[src/rtl/shapool_defs.sv]
// Shared definitions for the nonce search stage: state encoding and default geometry.
package shapool_defs;

    localparam int unsigned DEF_NONCE_WIDTH    = 32;
    localparam int unsigned DEF_POOL_SIZE_LOG2 = 2;
    localparam int unsigned DEF_HASH_TOP_WIDTH = 32;
    localparam int unsigned DEF_LATENCY        = 2;
    localparam int unsigned DIFF_W             = 6;

    typedef enum logic [2:0] {
        StIdle      = 3'd0,
        StRun       = 3'd1,
        StDrain     = 3'd2,
        StFound     = 3'd3,
        StExhausted = 3'd4
    } state_e;

endpackage

[src/rtl/difficulty_match.sv]
// Per-unit leading-zero difficulty compare with lowest-index priority selection.
module difficulty_match
    import shapool_defs::*;
#(
    parameter int unsigned POOL_SIZE_LOG2 = DEF_POOL_SIZE_LOG2,
    parameter int unsigned HASH_TOP_WIDTH = DEF_HASH_TOP_WIDTH
) (
    input  logic [DIFF_W-1:0]                             difficulty,
    input  logic [(2**POOL_SIZE_LOG2)*HASH_TOP_WIDTH-1:0] hash_top,
    input  logic                                          hash_valid,
    output logic                                          any_match,
    output logic [POOL_SIZE_LOG2-1:0]                     match_idx
);

    localparam int unsigned POOL = 2**POOL_SIZE_LOG2;

    logic [31:0]               w_req;
    logic [HASH_TOP_WIDTH-1:0] w_mask;
    logic [POOL-1:0]           w_unit_match;

    // Mask covers the top w_req bits; oversized difficulty saturates at the full word.
    always_comb begin
        w_req = 32'(difficulty);
        if (w_req > HASH_TOP_WIDTH) begin
            w_req = HASH_TOP_WIDTH;
        end
        w_mask = '0;
        for (int unsigned b = 0; b < HASH_TOP_WIDTH; b++) begin
            w_mask[HASH_TOP_WIDTH-1-b] = (b < w_req);
        end
    end

    always_comb begin
        w_unit_match = '0;
        for (int i = 0; i < int'(POOL); i++) begin
            w_unit_match[i] = hash_valid &&
                ((hash_top[i*HASH_TOP_WIDTH +: HASH_TOP_WIDTH] & w_mask) == '0);
        end
    end

    always_comb begin
        any_match = |w_unit_match;
        match_idx = '0;
        for (int i = int'(POOL) - 1; i >= 0; i--) begin
            if (w_unit_match[i]) begin
                match_idx = POOL_SIZE_LOG2'(i);
            end
        end
    end

endmodule

[src/rtl/nonce_control.sv]
// Nonce counter issue and success detection for the hash pool.
// Define NONCE_CORRECT_EN to report the exact matching nonce rather than the live counter.
module nonce_control
    import shapool_defs::*;
#(
    parameter int unsigned NONCE_WIDTH    = DEF_NONCE_WIDTH,
    parameter int unsigned POOL_SIZE_LOG2 = DEF_POOL_SIZE_LOG2,
    parameter int unsigned HASH_TOP_WIDTH = DEF_HASH_TOP_WIDTH,
    parameter int unsigned LATENCY        = DEF_LATENCY
) (
    input  logic                                          clk,
    input  logic                                          reset_n,
    input  logic                                          start,
    input  logic                                          halt,
    input  logic [NONCE_WIDTH-POOL_SIZE_LOG2-1:0]         nonce_start,
    input  logic [DIFF_W-1:0]                             difficulty,
    input  logic [(2**POOL_SIZE_LOG2)*HASH_TOP_WIDTH-1:0] hash_top,
    input  logic                                          hash_valid,
    output logic [NONCE_WIDTH-POOL_SIZE_LOG2-1:0]         nonce,
    output logic                                          nonce_valid,
    output logic                                          shapool_success,
    output logic [NONCE_WIDTH-1:0]                        shapool_result,
    output logic                                          exhausted
);

    localparam int unsigned CW  = NONCE_WIDTH - POOL_SIZE_LOG2;
    localparam int unsigned DCW = (LATENCY > 1) ? $clog2(LATENCY) : 1;

    state_e                   r_state;
    logic [CW-1:0]            r_nonce;
    logic                     r_nonce_valid;
    logic                     r_success;
    logic [NONCE_WIDTH-1:0]   r_result;
    logic                     r_exhausted;
    logic [DCW-1:0]           r_drain_cnt;

    logic                      w_any_match;
    logic [POOL_SIZE_LOG2-1:0] w_match_idx;
    logic [CW-1:0]             w_field;
    logic                      w_checking;

    assign w_checking = (r_state == StRun) || (r_state == StDrain);

    difficulty_match #(
        .POOL_SIZE_LOG2 (POOL_SIZE_LOG2),
        .HASH_TOP_WIDTH (HASH_TOP_WIDTH)
    ) u_match (
        .difficulty (difficulty),
        .hash_top   (hash_top),
        .hash_valid (hash_valid),
        .any_match  (w_any_match),
        .match_idx  (w_match_idx)
    );

`ifdef NONCE_CORRECT_EN
    // Tracks what was issued LATENCY cycles ago, i.e. the nonce behind this hash_valid.
    logic [CW-1:0] r_issued [LATENCY];

    always_ff @(posedge clk or negedge reset_n) begin
        if (!reset_n) begin
            for (int i = 0; i < int'(LATENCY); i++) begin
                r_issued[i] <= '0;
            end
        end else begin
            r_issued[0] <= r_nonce;
            for (int i = 1; i < int'(LATENCY); i++) begin
                r_issued[i] <= r_issued[i-1];
            end
        end
    end

    assign w_field = r_issued[LATENCY-1];
`else
    assign w_field = r_nonce;
`endif

    always_ff @(posedge clk or negedge reset_n) begin
        if (!reset_n) begin
            r_state       <= StIdle;
            r_nonce       <= '0;
            r_nonce_valid <= 1'b0;
            r_success     <= 1'b0;
            r_result      <= '0;
            r_exhausted   <= 1'b0;
            r_drain_cnt   <= '0;
        end else begin
            case (r_state)
                StIdle, StFound, StExhausted: begin
                    if (start) begin
                        r_state       <= StRun;
                        r_nonce       <= nonce_start;
                        r_nonce_valid <= 1'b1;
                        r_success     <= 1'b0;
                        r_exhausted   <= 1'b0;
                        r_drain_cnt   <= '0;
                    end
                end
                StRun, StDrain: begin
                    // A match outranks halt and drain expiry.
                    if (w_checking && w_any_match) begin
                        r_state       <= StFound;
                        r_nonce_valid <= 1'b0;
                        r_success     <= 1'b1;
                        r_result      <= {w_match_idx, w_field};
                    end else if (r_state == StRun) begin
                        if (halt) begin
                            r_state       <= StIdle;
                            r_nonce_valid <= 1'b0;
                        end else if (r_nonce == '1) begin
                            r_state       <= StDrain;
                            r_nonce_valid <= 1'b0;
                            r_drain_cnt   <= '0;
                        end else begin
                            r_nonce <= r_nonce + 1'b1;
                        end
                    end else if (r_drain_cnt == DCW'(LATENCY - 1)) begin
                        r_state     <= StExhausted;
                        r_exhausted <= 1'b1;
                    end else begin
                        r_drain_cnt <= r_drain_cnt + 1'b1;
                    end
                end
                default: begin
                    r_state       <= StIdle;
                    r_nonce_valid <= 1'b0;
                end
            endcase
        end
    end

    assign nonce           = r_nonce;
    assign nonce_valid     = r_nonce_valid;
    assign shapool_success = r_success;
    assign shapool_result  = r_result;
    assign exhausted       = r_exhausted;

endmodule

[config.mk]
export PLATFORM = ihp-sg13g2
export DESIGN_NAME = nonce_control
export DESIGN_NICKNAME = d
export VERILOG_FILES = /design/src/rtl/shapool_defs.sv /design/src/rtl/difficulty_match.sv /design/src/rtl/nonce_control.sv
export SDC_FILE = /design/constraint.sdc
export NUM_CORES = 1
export LEC_CHECK = 0
export BUFFER_PORTS_ARGS = -buffer_cell sg13g2_buf_2
export CORE_MARGIN = 18
export CORE_UTILIZATION = 56
export DETAILED_ROUTE_END_ITERATION = 10
export PLACE_DENSITY = 0.89
export SYNTH_ARGS = -nofsm -noshare
export SYNTH_HDL_FRONTEND = slang
export SYNTH_SLANG_ARGS = --single-unit
[constraint.sdc]
create_clock -name clk -period 4.3 [get_ports clk]
set_input_delay 0.645 -clock clk [delete_from_list [all_inputs] [get_ports clk]]
set_output_delay 0.645 -clock clk [all_outputs]
set_load 0.01 [all_outputs]
==> impl_metrics.py, run 1 <==
metrics = {
    "status": {
        "status": "complete, but fails checks",
        "violations": "max-fanout violations",
    },
    "critical_path": {
        "critical_path.endpoint_type": "flip-flop",
        "critical_path_class": "input pin to flip-flop",
        "cp-start-kind": "input pin",
        "path_max_fanout": 8,
        "required_ns": 4.49,
        "worstPathArrival_ns": 3.20,
        "reg2reg_setup_slack_ns": 1.91,
    },
    "synthesis": {
        "yosysWarnings": 1,
        "synth_seq_cells": 69,
        "synth_seq_area_share_pct": 33.52,
        "synthCells": 702,
        "synth_comb_area_leader": "simple AND/OR/NAND/NOR gates",
        "synth-compound-area-share_pct": 19.29,
        "synthSimpleGateAreaFrac_pct": 31.22,
        "avgSynthCellArea_sq_um": 14.37,
        "syn_area_sq_um": 10080,
        "ys.flop_type": "dfrbpq_1",
        "synth-xor-area-share_pct": 0,
        "synth.distinct_cells": 34,
        "muxShareOfSynthArea_pct": 5.758,
        "syn_nets": 871,
    },
    "floorplan": {
        "die_area_sq_um": 28970,
        "ioPinCount": 234,
        "n_tap_cell": 0,
        "die_w_um": 170.2,
        "dieHeight_um": 170.2,
        "core_area_sq_um": 17720,
        "start_util_pct": 56.92,
        "rows": 35,
    },
    "timing": {
        "setup_viol": 0,
        "rsz0062_at_grt": "false",
        "drv_fanout": 1,
        "skew_ns": 0.004383,
        "relSlewSlack_pct": 84.45,
        "period_needed_ns": 3.014,
        "worstMarginPinSlew_ns": 0.3898,
        "post-route-period-util_pct": 70.10,
        "setup_ws_ns": 1.286,
        "fmax_mhz": 331.8,
        "tns_ns": 0,
        "maxSlewViolCount": 0,
        "hold_viol_final": 0,
    },
    "pwr": {
        "leakage_nw": 416.4,
        "power_density_nw_per_um2": 221.8,
        "worst_ir_drop_vdd_v": 0.003524,
    },
    "final_layout": {
        "final_cells": 968,
        "drive_gt1_share_pct": 27.07,
        "nNetsFinal": 1128,
        "diodes": 0,
        "area_growth_pct": 21.97,
    },
    "clocking": {
        "cts_setup_buffers": 0,
        "cts_tree": "built",
        "clock_latency_ns": 0.34,
        "ctsResizeCount": 0,
        "cts.sinks": 69,
        "ctsHoldBuffers": 0,
        "clock_path_buffers": 2,
        "cts_buffers": 17,
        "clockRootBuffer": "buf_4",
        "clk_pin_slew_ns": 0.03,
        "cts.htree.levels": 4,
    },
    "place": {
        "dp_cells": 940,
        "hpwl_mm": 24.72,
        "place.port_buffers": 233,
        "dp_slack_ns": 1.027,
        "gp_congestion": 0.6320,
    },
    "grt": {
        "grt_pass1_vias": 6519,
        "antenna_found_initial": 0,
        "grt_pass1_wl_mm": 45.45,
        "track_usage_pct": 13.84,
        "grt_overflow": 0,
        "grt_max_degree": 17,
    },
    "detailed_routing": {
        "viasPerCell": 6.980,
        "drt_iter0_markers": 646,
        "dr.pass1.iters": 6,
        "totalWireLength_mm": 30.15,
        "ant_nets": 0,
        "num_vias": 6757,
        "drc": 0,
        "wire_per_inst_um": 31.15,
    },
    "flow_run": {
        "drv_cap": 0,
    },
    "min_path": {
        "hp-class": "flip-flop to flip-flop",
    },
}
-- synthesized netlist by cell type (17+ instances only) --
cell type  instances  area (sq um)
a21oi_1           27         244.9
nand4_1           32         348.4
a221oi_1          27         391.9
nand3_1           41         372.0
buf_1             29         210.5
mux2_1            32         580.6
a21o_1            21         266.7
and2_1            22         199.6
nand3b_1          17         215.9
dfrbpq_1          69          3380
nor3_1            23         208.7
nor2_1            56         406.4
o21ai_1           69         626.0
inv_1             26         141.5
buf_2             17         154.2
a22oi_1           37         401.4
nand2_1           40         290.3
-- power breakdown --
group	total, mW	switching (mW)	internal [mW]
registers	1.26	0.149	1.11
logic	0.989	0.595	0.394
clock network	0.478	0.190	0.288
total	2.73	0.934	1.79
-- critical path: stages --
cell and delay (ns):
buf_2 0.08, buf_1 0.16, buf_1 0.16, buf_1 0.18, nand2_1 0.13, o21ai_1 0.25
nand2_1 0.12, nand4_1 0.09, or4_1 0.16, nand4_1 0.35, buf_1 0.20, buf_1 0.15
buf_1 0.16, or4_1 0.22, a221oi_1 0.15
-- cell type report --
cell class              instances  area (sq um)
clock inverters                11         59.88
fillers                       872          5418
multi-input cells             538          5675
inverters                      27         148.8
clock buffers                  17         391.9
flip-flops and latches         69          3380
repair buffers                306          2644
-- placed cells by master (no fill, tap or decap), drive strengths merged, types with 22 or more instances in the layout --
cell and n:
a21oi 28, a221oi 27, a22oi 37, and2 22, buf 323, dfrbpq 69
inv 38, mux2 32, nand2 42, nand3 41, nand4 32, nor2 59
nor3 25, o21ai 69
-- cell families (layout without fill, tap and decap cells) --
group,Yosys count,count (layout)
AND/OR/NAND/NOR,324,324
AO/OA/AOI/OAI,182,182
buffers and inverters,95,361
flip-flops,69,69
multiplexers,32,32
-- per-layer routing --
metal,vias up,routed length [um],global-route usage [%]
Metal1,3181,-,-
Metal4,20,3043,1.356
Metal3,490,13140,21.25
Metal5,-,144,0
Metal2,3066,13820,34.39
-- path summary, 6_finish.rpt --
path / startpoint / endpoint / cells past startpoint
min in group asynchronous: reset_n / shapool_result[7]$_DFFE_PN0P_ / 1
max in group asynchronous: reset_n / nonce_valid$_DFFE_PN0P_ / 4
worst max register to register: nonce[9]$_DFFE_PN0P_ / nonce[25]$_DFFE_PN0P_ / 10
worst min-delay path: nonce_valid$_DFFE_PN0P_ / nonce_valid$_DFFE_PN0P_ / 2
worst max-delay path: difficulty[2] / nonce[13]$_DFFE_PN0P_ / 15
worst min register to register: nonce_valid$_DFFE_PN0P_ / nonce_valid$_DFFE_PN0P_ / 2
-- sequential cells by signal, indices dropped and copies added, names as in the netlist --
register	count
shapool_success	1
r_drain_cnt	1
exhausted	1
nonce_valid	1
r_state	3
shapool_result	32
nonce	30
-- metrics by stage --
step / hold slack (ns) / util, % / total power, mW / instance area [sq um]
2_1_floorplan: 0.2928 / - / 1.873 / 10080
3_3_place_gp: 0.2911 / 66.87 / 2.193 / 11850
3_5_place_dp: 0.2987 / 66.87 / 2.226 / 11850
4_1_cts: 0.3118 / 69.42 / 2.717 / 12300
5_1_grt: 0.3265 / 69.42 / 2.891 / 12300
6_report: 0.3131 / 69.42 / 2.728 / 12300
No activity file was read; power rests on OpenSTA's default activity.
==> inputs of run 2 (changes only) <==
--- a/config.mk
+++ b/config.mk
@@ -5,11 +5,12 @@
 export SDC_FILE = /design/constraint.sdc
 export NUM_CORES = 1
 export LEC_CHECK = 0
+export ABC_AREA = 1
 export BUFFER_PORTS_ARGS = -buffer_cell sg13g2_buf_2
 export CORE_MARGIN = 18
-export CORE_UTILIZATION = 56
+export CORE_UTILIZATION = 45
 export DETAILED_ROUTE_END_ITERATION = 10
-export PLACE_DENSITY = 0.89
+export PLACE_DENSITY = 0.8
 export SYNTH_ARGS = -nofsm -noshare
 export SYNTH_HDL_FRONTEND = slang
 export SYNTH_SLANG_ARGS = --single-unit
==> constraint.sdc (replaced) <==
create_clock -name clk -period 2.4 [get_ports clk]
set_input_delay 0.36 -clock clk [delete_from_list [all_inputs] [get_ports clk]]
set_output_delay 0.36 -clock clk [all_outputs]
set_load 0.01 [all_outputs]
==> impl_metrics.py, run 2 <==
metrics = {
    "status": {
        "status": "complete, but fails checks",
        "violations": "max-fanout violations",
    },
    "critical_path": {
        "critical_path.endpoint_type": "flip-flop",
        "path_max_fanout": 4,
        "cp-start-kind": "flip-flop",
        "worstPathArrival_ns": 2.60,
        "critical_path_class": "flip-flop to flip-flop",
        "required_ns": 2.62,
        "r2r_cells": 19,
    },
    "synthesis": {
        "synthMostInstantiatedCell": "nand2_1",
        "avgSynthCellArea_sq_um": 13.12,
        "muxShareOfSynthArea_pct": 1.071,
        "syn_area_sq_um": 8473,
        "synth_seq_area_share_pct": 39.90,
        "yosysWarnings": 1,
        "synth.distinct_cells": 28,
        "synth_common_cells": "nand2_1, o21ai_1, dfrbpq_1, inv_1, nor2_1",
        "synthSimpleGateAreaFrac_pct": 31.93,
        "synth_comb_area_leader": "simple AND/OR/NAND/NOR gates",
        "synthTopCellsByArea": "dfrbpq_1, nand2_1, o21ai_1, inv_1, a21oi_1",
        "synth_seq_cells": 69,
        "synthCells": 646,
        "syn_nets": 815,
        "yosys.area.top_type": "dfrbpq_1",
        "synth-xor-area-share_pct": 1.028,
        "synth_top_area_share_pct": 39.90,
        "synth-compound-area-share_pct": 17.72,
        "ys.flop_type": "dfrbpq_1",
    },
    "timing": {
        "post-route-period-util_pct": 99.34,
        "hold_viol_final": 0,
        "fmax_mhz": 419.4,
        "maxSlewViolCount": 0,
        "setup_viol": 0,
        "tns_ns": 0,
        "drv_fanout": 1,
        "period_needed_ns": 2.384,
        "worstMarginPinSlew_ns": 0.3276,
        "rsz0062_at_grt": "true",
        "relSlewSlack_pct": 86.94,
        "skew_ns": 0.01176,
    },
    "floorplan": {
        "rows": 36,
        "start_util_pct": 45.52,
        "ioPinCount": 234,
        "core_area_sq_um": 18620,
        "die_area_sq_um": 30010,
        "dieHeight_um": 173.2,
        "n_tap_cell": 0,
        "die_w_um": 173.2,
    },
    "pwr": {
        "total_power_mw": 5.363,
        "seq_power_share_pct": 41.1,
        "swShare_pct": 31.83,
        "leakage_nw": 479.0,
        "internal-power_mw": 3.655,
        "combPwrFrac_pct": 43.2,
        "worst_ir_drop_vdd_v": 0.01911,
        "power_density_nw_per_um2": 440.5,
        "p_switching_mw": 1.707,
        "pwr-share-clk_pct": 15.7,
    },
    "detailed_routing": {
        "drc": 0,
        "dr.pass1.iters": 5,
        "drt_iter0_markers": 370,
        "totalWireLength_mm": 25.42,
        "ant_nets": 0,
        "viasPerCell": 5.607,
        "wire_per_inst_um": 24.93,
        "num_vias": 5719,
    },
    "clocking": {
        "clock_path_buffers": 2,
        "cts.sinks": 69,
        "cts.htree.levels": 4,
        "clock_latency_ns": 0.33,
        "clk_pin_slew_ns": 0.03,
        "cts_buffers": 17,
        "clockRootBuffer": "buf_4",
        "cts_tree": "built",
        "ctsHoldBuffers": 0,
    },
    "grt": {
        "grt-busiest-layer": "Metal2",
        "track_usage_pct": 11.01,
        "use_metal4_pct": 0.1798,
        "grt_pass1_wl_mm": 38.12,
        "antenna_found_initial": 0,
        "grt_util_metal3_pct": 18.08,
        "grt_pass1_vias": 5673,
        "metal2_usage_pct": 26.81,
        "grt_overflow": 0,
        "grt_max_degree": 17,
    },
    "place": {
        "gp_congestion": 0.6379,
        "hpwl_mm": 21.52,
        "dp_cells": 978,
        "place.port_buffers": 233,
    },
    "flow_run": {
        "drv_cap": 0,
    },
    "final_layout": {
        "drive_gt1_share_pct": 33.04,
        "most-common-layout-cells": "buf_2, nand2_1, buf_1",
        "nFillCells": 1014,
        "diodes": 0,
        "largest_register_ffs": 32,
        "area_growth_pct": 43.70,
        "final_cells": 1020,
        "final_common_cell": "buf_2",
        "nNetsFinal": 1180,
    },
    "min_path": {
        "worstHoldPathCells": 3,
        "hp-class": "input pin to flip-flop",
    },
}
-- run 2: layout make-up --
type | instances | area, sq um | share of cell area, %
multi-input cells | 485 | 4456 | 36.60
repair buffers | 368 | 3493 | 28.68
flip-flops and latches | 69 | 3387 | 27.82
clock buffers | 17 | 391.9 | 3.219
inverters | 70 | 388.3 | 3.189
clock inverters | 11 | 59.88 | 0.4917
-- run 2: power groups by stage --
stage	Sequential, mW	Combinational, mW	Clock [mW]
5_1_grt	2.23	2.55	0.909
6_report	2.20	2.32	0.843
3_5_place_dp	2.22	1.96	0
2_1_floorplan	2.22	1.29	0
4_1_cts	2.20	2.07	0.860
3_3_place_gp	2.22	1.91	0
-- run 2: final timing paths --
kind | start | to | slack (ns)
max | nonce[0]$_DFFE_PN0P_ | r_state[0]$_DFFE_PN0P_ | 0.02
min | nonce_start[29] | nonce[29]$_DFFE_PN0P_ | 0.24
min in group asynchronous | reset_n | shapool_result[21]$_DFFE_PN0P_ | 0.25
max in group asynchronous | reset_n | shapool_success$_DFFE_PN0P_ | 1.54
min reg2reg | shapool_result[25]$_DFFE_PN0P_ | shapool_result[25]$_DFFE_PN0P_ | 0.29
max reg2reg | nonce[0]$_DFFE_PN0P_ | r_state[0]$_DFFE_PN0P_ | 0.02
-- run 2: per-stage QoR --
step	util (%)	area [sq um]	worst slack, ns	hold WS [ns]
after floorplan	-	8486	-0.1687	0.2865
after global placement	60.96	11350	-0.02504	0.2769
after detailed placement	60.96	11350	-0.1523	0.2797
after CTS	63.97	11910	-0.03840	0.2301
after global routing	65.41	12180	-0.1969	0.2242
final	65.41	12180	0.01590	0.2416
-- run 2: worst max-delay path, stage by stage, from the launching register on --
cell	delay, ns
dfrbpq_2	0.19
nand3_1	0.14
nor3_2	0.13
nand4_1	0.17
nor3_2	0.12
nand4_1	0.16
nor3_2	0.12
nand4_1	0.13
buf_2	0.12
nor3_2	0.08
nand4_1	0.10
buf_2	0.11
nor3_2	0.11
buf_1	0.10
buf_2	0.09
nand3_1	0.11
nand3_1	0.11
nand2_2	0.09
nand2_1	0.05
nand2_1	0.04
-- run 2: cell families (layout without fill, tap and decap cells) --
family,after synthesis,in the layout
simple gates,321,321
compound gates,153,153
buf+inv,92,466
flops,69,69
xor+xnor,6,6
mux,5,5
-- run 2: timing repair --
action	4_1_cts	5_1_grt
setup endpoints to repair	29	58
cloned	0	0
pin swaps	5	9
setup buffers	7	11
resized for setup	8	24
-- run 2: per-layer routing --
metal | wire length [um] | share of wire (%)
Metal2 | 12740 | 50
Metal3 | 11580 | 46
Metal5 | 48 | 0.19
Metal4 | 1059 | 4.2
